### config.mk
export PLATFORM = asap7
export DESIGN_NAME = cache_arbiter_flat
export DESIGN_NICKNAME = d
export VERILOG_FILES = /design/src/rtl/lc3b_types.sv /design/src/rtl/cache_arbiter_if.sv /design/src/rtl/arb_streak_counter.sv /design/src/rtl/cache_arbiter.sv /design/src/flat_wrapper.sv
export SDC_FILE = /design/constraint.sdc
export NUM_CORES = 1
export LEC_CHECK = 0
export BUFFER_PORTS_ARGS = -buffer_cell BUFx2_ASAP7_75t_R
export CAP_MARGIN = 5
export CORE_AREA = 2 2 21.9 22.1
export CORNER = TC
export DETAILED_ROUTE_END_ITERATION = 8
export DIE_AREA = 0 0 23.9 24.1
export GPL_TIMING_DRIVEN = 0
export PLACE_DENSITY_LB_ADDON = 0.05
export SLEW_MARGIN = 20
export SYNTH_ARGS = -nofsm -noshare
export SYNTH_HDL_FRONTEND = slang
export SYNTH_SLANG_ARGS = --single-unit
### constraint.sdc
# times in ps, capacitances in fF
create_clock -name clk -period 1270 [get_ports clk]
set_input_delay 63.5 -clock clk [delete_from_list [all_inputs] [get_ports clk]]
set_output_delay 63.5 -clock clk [all_outputs]
set_load 2 [all_outputs]
### src/rtl/lc3b_types.sv
// Shared types for the LC-3b memory hierarchy.
//   lc3b_word   : 16-bit address/data word
//   lc3b_line   : one 128-bit cache line
//   arb_state_t : cache_arbiter FSM states
package lc3b_types;

    localparam int LINE_BITS = 128;

    typedef logic [15:0]          lc3b_word;
    typedef logic [LINE_BITS-1:0] lc3b_line;

    typedef enum logic [1:0] {
        IDLE    = 2'd0,
        SERVE_I = 2'd1,
        SERVE_D = 2'd2
    } arb_state_t;

endpackage

### src/rtl/cache_arbiter_if.sv
// Bus bundle between the two cache controllers, the arbiter and physical memory.
//   slave  : arbiter side (takes cache requests and memory responses,
//            drives cache responses, memory strobes and arb_busy)
//   master : environment side (caches plus memory model)
interface cache_arbiter_if;
    import lc3b_types::*;

    logic     icache_read;
    lc3b_word icache_address;
    logic     icache_resp;
    lc3b_line icache_rdata;

    logic     dcache_read;
    logic     dcache_write;
    lc3b_word dcache_address;
    lc3b_line dcache_wdata;
    logic     dcache_resp;
    lc3b_line dcache_rdata;

    logic     pmem_read;
    logic     pmem_write;
    lc3b_word pmem_address;
    lc3b_line pmem_wdata;
    logic     pmem_resp;
    lc3b_line pmem_rdata;

    logic     arb_busy;

    modport slave (
        input  icache_read, icache_address,
        output icache_resp, icache_rdata,
        input  dcache_read, dcache_write, dcache_address, dcache_wdata,
        output dcache_resp, dcache_rdata,
        output pmem_read, pmem_write, pmem_address, pmem_wdata,
        input  pmem_resp, pmem_rdata,
        output arb_busy
    );

    modport master (
        output icache_read, icache_address,
        input  icache_resp, icache_rdata,
        output dcache_read, dcache_write, dcache_address, dcache_wdata,
        input  dcache_resp, dcache_rdata,
        input  pmem_read, pmem_write, pmem_address, pmem_wdata,
        output pmem_resp, pmem_rdata,
        input  arb_busy
    );

endinterface

### src/rtl/arb_streak_counter.sv
// Saturating count of consecutive D-cache grants made while an I-cache
// request was waiting.
//   clk, rst : clock, asynchronous active-high reset
//   inc      : add one (held at MAX_D_STREAK once reached)
//   clr      : return to zero (wins over inc)
//   count    : current streak
//   sat      : count has reached MAX_D_STREAK
module arb_streak_counter #(
    parameter int MAX_D_STREAK = 4
) (
    input  logic       clk,
    input  logic       rst,
    input  logic       inc,
    input  logic       clr,
    output logic [3:0] count,
    output logic       sat
);

    assign sat = (count == 4'(MAX_D_STREAK));

    always_ff @(posedge clk or posedge rst) begin
        if (rst) begin
            count <= '0;
        end else if (clr) begin
            count <= '0;
        end else if (inc && !sat) begin
            count <= count + 4'd1;
        end
    end

endmodule

### src/rtl/cache_arbiter.sv
// Shares the single physical-memory port between the I-cache and D-cache.
// D misses win because they stall the pipeline; a streak counter hands the
// port to a waiting I request after MAX_D_STREAK consecutive D grants.
// One transaction is outstanding at a time; only IDLE arbitrates.
//   clk, rst : clock, asynchronous active-high reset
//   bus      : cache_arbiter_if.slave (cache request/response, pmem port, arb_busy)
module cache_arbiter
    import lc3b_types::*;
#(
    parameter int MAX_D_STREAK = 4
) (
    input  logic            clk,
    input  logic            rst,
    cache_arbiter_if.slave  bus
);

    arb_state_t state;
    logic       op_write;
    lc3b_word   addr_q;
    lc3b_line   wdata_q;

    logic       i_pend;
    logic       d_pend;
    logic       grant_i;
    logic       grant_d;
    logic       streak_inc;
    logic       streak_clr;
    logic       streak_sat;
    logic [3:0] d_streak;

    assign i_pend = bus.icache_read;
    assign d_pend = bus.dcache_read | bus.dcache_write;

    // D wins unless an I request has already waited through a full streak.
    always_comb begin
        grant_d = 1'b0;
        grant_i = 1'b0;
        if (state == IDLE) begin
            if (d_pend && !(i_pend && streak_sat)) begin
                grant_d = 1'b1;
            end else if (i_pend) begin
                grant_i = 1'b1;
            end
        end
    end

    assign streak_inc = grant_d & i_pend;
    assign streak_clr = grant_i | (grant_d & ~i_pend);

    arb_streak_counter #(
        .MAX_D_STREAK (MAX_D_STREAK)
    ) u_streak (
        .clk   (clk),
        .rst   (rst),
        .inc   (streak_inc),
        .clr   (streak_clr),
        .count (d_streak),
        .sat   (streak_sat)
    );

    always_ff @(posedge clk or posedge rst) begin
        if (rst) begin
            state    <= IDLE;
            op_write <= 1'b0;
            addr_q   <= '0;
            wdata_q  <= '0;
        end else begin
            case (state)
                IDLE: begin
                    if (grant_d) begin
                        state    <= SERVE_D;
                        addr_q   <= bus.dcache_address;
                        wdata_q  <= bus.dcache_wdata;
                        op_write <= bus.dcache_write;
                    end else if (grant_i) begin
                        state    <= SERVE_I;
                        addr_q   <= bus.icache_address;
                        wdata_q  <= '0;
                        op_write <= 1'b0;
                    end
                end
                SERVE_I, SERVE_D: begin
                    if (bus.pmem_resp) begin
                        state <= IDLE;
                    end
                end
                default: state <= IDLE;
            endcase
        end
    end

    assign bus.arb_busy     = (state != IDLE);
    assign bus.pmem_read    = bus.arb_busy & ~op_write;
    assign bus.pmem_write   = bus.arb_busy & op_write;
    assign bus.pmem_address = addr_q;
    assign bus.pmem_wdata   = wdata_q;

    // A response seen in IDLE belongs to nobody and is dropped here.
    assign bus.icache_resp  = (state == SERVE_I) & bus.pmem_resp;
    assign bus.dcache_resp  = (state == SERVE_D) & bus.pmem_resp;
    assign bus.icache_rdata = (state == SERVE_I) ? bus.pmem_rdata : '0;
    assign bus.dcache_rdata = (state == SERVE_D) ? bus.pmem_rdata : '0;

    logic unused_d_streak;
    assign unused_d_streak = ^d_streak;

endmodule
### src/flat_wrapper.sv
// flat-port wrapper written by rule: the top's interface ports become plain ports
module cache_arbiter_flat import lc3b_types::*;
#(
    parameter int MAX_D_STREAK = 4
)
  (clk, rst, bus_icache_read, bus_icache_address, bus_icache_resp, bus_icache_rdata, bus_dcache_read, bus_dcache_write, bus_dcache_address, bus_dcache_wdata, bus_dcache_resp, bus_dcache_rdata, bus_pmem_read, bus_pmem_write, bus_pmem_address, bus_pmem_wdata, bus_pmem_resp, bus_pmem_rdata, bus_arb_busy);
  cache_arbiter_if bus_i ();
  input  logic clk;
  input  logic rst;
  input wire logic [$bits(bus_i.icache_read)-1:0] bus_icache_read;
  input wire logic [$bits(bus_i.icache_address)-1:0] bus_icache_address;
  output wire logic [$bits(bus_i.icache_resp)-1:0] bus_icache_resp;
  output wire logic [$bits(bus_i.icache_rdata)-1:0] bus_icache_rdata;
  input wire logic [$bits(bus_i.dcache_read)-1:0] bus_dcache_read;
  input wire logic [$bits(bus_i.dcache_write)-1:0] bus_dcache_write;
  input wire logic [$bits(bus_i.dcache_address)-1:0] bus_dcache_address;
  input wire logic [$bits(bus_i.dcache_wdata)-1:0] bus_dcache_wdata;
  output wire logic [$bits(bus_i.dcache_resp)-1:0] bus_dcache_resp;
  output wire logic [$bits(bus_i.dcache_rdata)-1:0] bus_dcache_rdata;
  output wire logic [$bits(bus_i.pmem_read)-1:0] bus_pmem_read;
  output wire logic [$bits(bus_i.pmem_write)-1:0] bus_pmem_write;
  output wire logic [$bits(bus_i.pmem_address)-1:0] bus_pmem_address;
  output wire logic [$bits(bus_i.pmem_wdata)-1:0] bus_pmem_wdata;
  input wire logic [$bits(bus_i.pmem_resp)-1:0] bus_pmem_resp;
  input wire logic [$bits(bus_i.pmem_rdata)-1:0] bus_pmem_rdata;
  output wire logic [$bits(bus_i.arb_busy)-1:0] bus_arb_busy;
  assign bus_i.icache_read = bus_icache_read;
  assign bus_i.icache_address = bus_icache_address;
  assign bus_icache_resp = bus_i.icache_resp;
  assign bus_icache_rdata = bus_i.icache_rdata;
  assign bus_i.dcache_read = bus_dcache_read;
  assign bus_i.dcache_write = bus_dcache_write;
  assign bus_i.dcache_address = bus_dcache_address;
  assign bus_i.dcache_wdata = bus_dcache_wdata;
  assign bus_dcache_resp = bus_i.dcache_resp;
  assign bus_dcache_rdata = bus_i.dcache_rdata;
  assign bus_pmem_read = bus_i.pmem_read;
  assign bus_pmem_write = bus_i.pmem_write;
  assign bus_pmem_address = bus_i.pmem_address;
  assign bus_pmem_wdata = bus_i.pmem_wdata;
  assign bus_i.pmem_resp = bus_pmem_resp;
  assign bus_i.pmem_rdata = bus_pmem_rdata;
  assign bus_arb_busy = bus_i.arb_busy;
  cache_arbiter #(.MAX_D_STREAK(MAX_D_STREAK)) u_core (.clk(clk), .rst(rst), .bus(bus_i));
endmodule
==> flow_summary.yaml, run 1 <==
routing:
  drt-initial-drc-count: 210
  drtPass1Iterations: 4
  ant_nets: 0
  drc: 0
  wl_um: 6580
  wl_per_cell_um: 3.27
  vias: 13400
  viasPerCell: 6.69
critical_path:
  cp_common_cell: "BUFx2"
  r2r-end: "u_core.bus.pmem_wdata[55]$_DFFE_PP0P_"
  cp_slowest_stage_delay_ps: 81
  rr_startpoint: "u_core.state[0]$_DFFE_PP0P_"
  reg2reg_depth: 5
  cp_data_arrival_time_ps: 355
  timing.critical_path.cells: "INVx1 -> BUFx2 -> BUFx2 -> AND3x1 -> BUFx2"
  cp_slowest_cell: "DFFASRHQNx1"
  cp.buffers_inverters: 4
  critPathTopFamily: "buffers and inverters"
  r2r_slack_ps: 972
  worstSetupStartpointType: "flop"
  worstPathRequired_ps: 1207
  endpoint_kind: "output pin"
  cp_max_fo: 10
  crit_type: "reg2out"
timing:
  slew_headroom: 0.700
  max_freq_mhz: 2390
  hold_violations: 0
  worstMarginPinSlew_ps: 95.8
  period_needed_ps: 418
  setup_viol: 0
  rsz0062_at_grt: "no"
  worst_slack_ps: 852
  clock_skew_ps: 9.66
  tns_ps: 0
  slew_violations: 0
  period_share: 0.330
die:
  num_io_pins: 699
  die_h_um: 24.1
  core_area_um2: 391
  start_util: 0.310
  die_w_um: 23.9
  rows: 73
  die_area_um2: 576
layout:
  area_delta_synth_final_pct: 64.2
  nNetsFinal: 2143
  antenna_cells: 0
  drive_above_1_share: 0.598
clock_tree:
  numCtsBuffers: 17
  cts_sinks: 151
  clk_pin_slew_worst_paths_ps: 16
  h-tree-depth: 4
  cts_tree: "done"
  clkLatencyLatePin_ps: 89
  cts-resized-gates: 0
  max-clock-path-buffers: 2
  ctsRootBufferMaster: "BUFx4"
  cts_setup_buffers: 0
run_status:
  status: "complete, no violations"
power:
  powerDensity_nw_per_um2: 5120
  max-vdd-ir-drop_v: 0.00114
  cellLeakagePower_uw: 0.154
logic_synthesis:
  synth_top_area_frac: 0.472
  synth_top_area_cell: "DFFASRHQNx1"
  synth_area_per_cell_um2: 0.143
  synth-simple-area-share: 0.199
  synth_area_um2: 121
  synth-adder-area-share: 0
  synthDistinctLibCells: 29
  yosys.area_share.xor_xnor: 0
  synth-async-reset-ratio: 1.00
  synth-seq-area-share: 0.472
  yosysWarnings: 1
  ys_ff_latch: 151
  synth_top_flop_cell: "DFFASRHQNx1"
  synth_compound_area_frac: 0.213
  netlist_top_cells_area: "DFFASRHQNx1 47%, AND3x1 19%, AO22x2 14%, INVx1 5.5%, BUFx2 4.5%"
  yosysMostFrequentCell: "AND3x1"
  synth_comb_area_leader: "compound AO/OA/AOI/OAI gates"
  netlist_instances: 848
  synth_commonest_cells: "262 x AND3x1, 153 x INVx1, 151 x DFFASRHQNx1"
placement:
  gp_congestion: 0.662
  port_buffers: 698
  place_ws_ps: 952
  dp_hpwl_um: 5580
global_route:
  grt_pass1_wl_um: 8820
  grt_usage: 0.130
  grt_pass1_vias: 12300
  grt_overflow_total: 0
  grt_max_degree: 46
min_path:
  holdPathStages: 2
  whs_endpoint: "u_core.u_streak.count[1]$_DFFE_PP0P_"
  min-delay-start: "bus_icache_read"
  holdCritPathClass: "in2reg"
flow_run:
  cap_violations: 0
## final cells by class
cell class | instances | area (µm²)
timing repair buffer | 832 | 61.6
inverter | 154 | 6.79
clock inverter | 8 | 0.685
clock buffer | 24 | 4.64
multi-input combinational | 450 | 50.0
tap | 146 | 4.26
tie | 151 | 6.60
fill | 2240 | 192
buffer | 92 | 7.25
sequential | 151 | 57.2
## flip-flops by register name (all words and copies together) (netlist names)
name / count
u_core.bus.pmem_address: 16
u_core.bus.pmem_wdata: 128
u_core.op_write: 1
u_core.state: 2
u_core.u_streak.count: 4
## report_power, final
group / internal [µW] / switching, µW / total [µW]
clock network: 77.7 / 56.9 / 135
registers: 231 / 21.4 / 252
logic: 284 / 348 / 632
total: 592 / 426 / 1020
## cells by family (layout without fill, tap and decap cells)
| logic type | Yosys count | after routing |
|---|---|---|
| AOI/OAI and AO/OA | 176 | 176 |
| buffers and inverters | 246 | 1110 |
| other | 1 | 151 |
| and+or+nand+nor | 274 | 274 |
| DFF | 151 | 151 |
## what timing repair did
item | in CTS | in global routing
hold buffers | 131 | 0
setup endpoints to repair | 0 | 0
endpoints found under the hold margin | 164 | 0
## layer usage
layer	wire length (µm)	vias to the layer above	track usage
M3	2630	1246	0.224
M1	-	4776	-
M2	1980	6990	0.229
M4	1310	426	0.124
M6	0	0	0
M7	0	-	0
M5	665	0	0.0742
## worst max path at each step
stage,depth (start not counted),to,from
after global placement,2,u_core.bus.pmem_wdata[80]$_DFFE_PP0P_,rst
final,5,bus_icache_rdata[95],u_core.state[0]$_DFFE_PP0P_
after CTS,5,bus_icache_rdata[95],u_core.state[0]$_DFFE_PP0P_
after global routing,5,bus_icache_rdata[95],u_core.state[0]$_DFFE_PP0P_
after floorplan,1,u_core.bus.pmem_address[0]$_DFFE_PP0P_,rst
after detailed placement,5,bus_icache_rdata[95],u_core.state[0]$_DFFE_PP0P_
## layout by cell type, fill, tap and decap left out, types with 2 or more instances in the layout
cell           n
BUFx2        905
AND3x1       262
INVx1        152
DFFASRHQNx1  151
TIEHIx1      151
AO22x2       120
BUFx10        21
OA221x2       16
BUFx3         14
AO21x1        10
AO21x2         9
AO22x1         9
INVx3          4
AND2x2         3
OA211x2        3
OR3x1          3
INVx4          3
NOR2x1         2
BUFx6f         2
OAI21x1        2
OA21x2         2
BUFx24         2
## metrics by stage
step | instances | cell area (µm²) | power, µW | hold slack, ps | utilization
final | 2008 | 199 | 1020 | 9.21 | 0.510
after global routing | 2008 | 199 | 1060 | 3.11 | 0.510
after CTS | 2008 | 199 | 1030 | 8.28 | 0.510
after detailed placement | 1845 | 184 | 883 | 70.0 | 0.472
after global placement | 1842 | 183 | 882 | 69.9 | 0.468
after floorplan | 998 | 128 | 654 | 66.1 | -
Power figures use the tool's default switching activity.
==> inputs of run 2 (changes only) <==
- CORE_AREA: 2 2 21.9 22.1 -> 2 2 22.2 22.4
- DIE_AREA: 0 0 23.9 24.1 -> 0 0 24.2 24.4
- clock period: 1270 -> 400 ps (I/O delays scaled with it)
==> flow_summary.yaml, run 2 (same netlist as run 1, synthesis figures left out) <==
clock_tree:
  max-clock-path-buffers: 2
  cts_tree: "done"
  h-tree-depth: 4
  cts_sinks: 151
  ctsRootBufferMaster: "BUFx4"
  clkLatencyLatePin_ps: 86
  numCtsBuffers: 17
  cts_setup_buffers: 0
  cts-resized-gates: 0
  postCtsHoldBufs: 378
  clk_pin_slew_worst_paths_ps: 18
global_route:
  grt_usage: 0.128
  grt_max_degree: 57
  grt_pass1_wl_um: 9070
  grt_overflow_total: 0
  grt_pass1_vias: 13300
critical_path:
  endpoint_kind: "output pin"
  worstPathRequired_ps: 380
  r2r-end: "u_core.bus.pmem_address[4]$_DFFE_PP0P_"
  rr_startpoint: "u_core.state[0]$_DFFE_PP0P_"
  reg2reg_depth: 8
  cp_max_fo: 10
  worstSetupStartpointType: "flop"
  cp_data_arrival_time_ps: 348
  crit_type: "reg2out"
  r2r_slack_ps: 78
layout:
  drive_above_1_share: 0.665
  nNetsFinal: 2514
  final_cells: 2380
  largest_register_ffs: 128
  antenna_cells: 0
  fill_cells: 2311
  area_delta_synth_final_pct: 86.3
  seq_area_um2: 57.2
  multiInputGateArea_um2: 50.0
  final_common_cell: "BUFx2"
  fin_area_um2: 226
  fin_util: 0.561
  final_cell_mix: "1,277 x BUFx2, 262 x AND3x1, 152 x INVx1"
routing:
  viasPerCell: 6.37
  wl_m4_um: 1240
  drtPass1Iterations: 4
  vias: 15200
  drt-initial-drc-count: 303
  m3_length_um: 2840
  wl_per_cell_um: 2.84
  wl_um: 6760
  drt-m2-wl_um: 2100
  ant_nets: 0
  drc: 0
min_path:
  whs_endpoint: "u_core.bus.pmem_wdata[80]$_DFFE_PP0P_"
  holdCritPathClass: "in2reg"
  min-delay-start: "bus_dcache_wdata[80]"
  holdPathStages: 5
power:
  internal_power_uw: 2110
  powerDensity_nw_per_um2: 15700
  swShare: 0.405
  p_comb_frac: 0.658
  max-vdd-ir-drop_v: 0.00411
  power_uw: 3550
  cellLeakagePower_uw: 0.180
  p_seq_frac: 0.226
  p_clk_frac: 0.116
  p_switching_uw: 1440
timing:
  period_share: 0.919
  worstMarginPinSlew_ps: 211
  hold_violations: 0
  clock_skew_ps: 6.73
  rsz0062_at_grt: "no"
  slew_violations: 0
  period_needed_ps: 368
  setup_viol: 0
  slew_headroom: 0.339
  max_freq_mhz: 2720
  tns_ps: 0
die:
  num_io_pins: 699
  die_h_um: 24.4
  rows: 74
  core_area_um2: 402
  die_area_um2: 590
  start_util: 0.301
  die_w_um: 24.2
placement:
  gp_congestion: 0.635
  dp.cells: 1846
  port_buffers: 698
  placed_cell_area_um2: 184
  dp_hpwl_um: 5460
run_status:
  status: "complete, no violations"
flow_run:
  cap_violations: 0
## run 2: cell type report
type,instances,area share
inverter,154,0.0302
clock buffer,22,0.0189
tap,148,0.0191
multi-input combinational,450,0.221
buffer,92,0.0321
tie,151,0.0292
sequential,151,0.253
timing repair buffer,1203,0.392
clock inverter,9,0.00426
## run 2: how the worst max path moves through the flow
stage / to / from
6_report: bus_icache_rdata[103] / u_core.state[0]$_DFFE_PP0P_
4_1_cts: bus_icache_rdata[96] / u_core.state[0]$_DFFE_PP0P_
5_1_grt: bus_icache_rdata[96] / u_core.state[0]$_DFFE_PP0P_
3_3_place_gp: u_core.bus.pmem_address[14]$_DFFE_PP0P_ / rst
3_5_place_dp: u_core.bus.pmem_wdata[42]$_DFFE_PP0P_ / u_core.state[0]$_DFFE_PP0P_
2_1_floorplan: u_core.bus.pmem_address[0]$_DFFE_PP0P_ / u_core.state[0]$_DFFE_PP0P_
## run 2: power groups by stage
stage / combinational (µW) / clock, µW / sequential, µW
finish: 2340 / 410 / 802
global route: 2440 / 429 / 811
CTS: 2270 / 416 / 801
detailed placement: 1990 / 0 / 809
global placement: 1990 / 0 / 810
floorplan: 1270 / 0 / 803
## run 2: per-layer routing
metal / vias up / track usage
M1: 5517 / -
M2: 7875 / 0.229
M3: 1332 / 0.230
M4: 420 / 0.117
M5: 8 / 0.0593
M6: 6 / 0.00287
M7: - / 0
## run 2: worst max-delay path, stage by stage (launching register included)
cell and delay (ps):
DFFASRHQNx1 82, INVx1 34, BUFx2 42, BUFx2 43, AND3x1 31, BUFx2 22
## run 2: metrics by stage
stage	setup slack (ps)	hold WS (ps)
2_1_floorplan	145	22.6
3_3_place_gp	86.8	43.0
3_5_place_dp	111	43.3
4_1_cts	28.5	-47.4
5_1_grt	14.8	-0.716
6_report	32.5	3.61
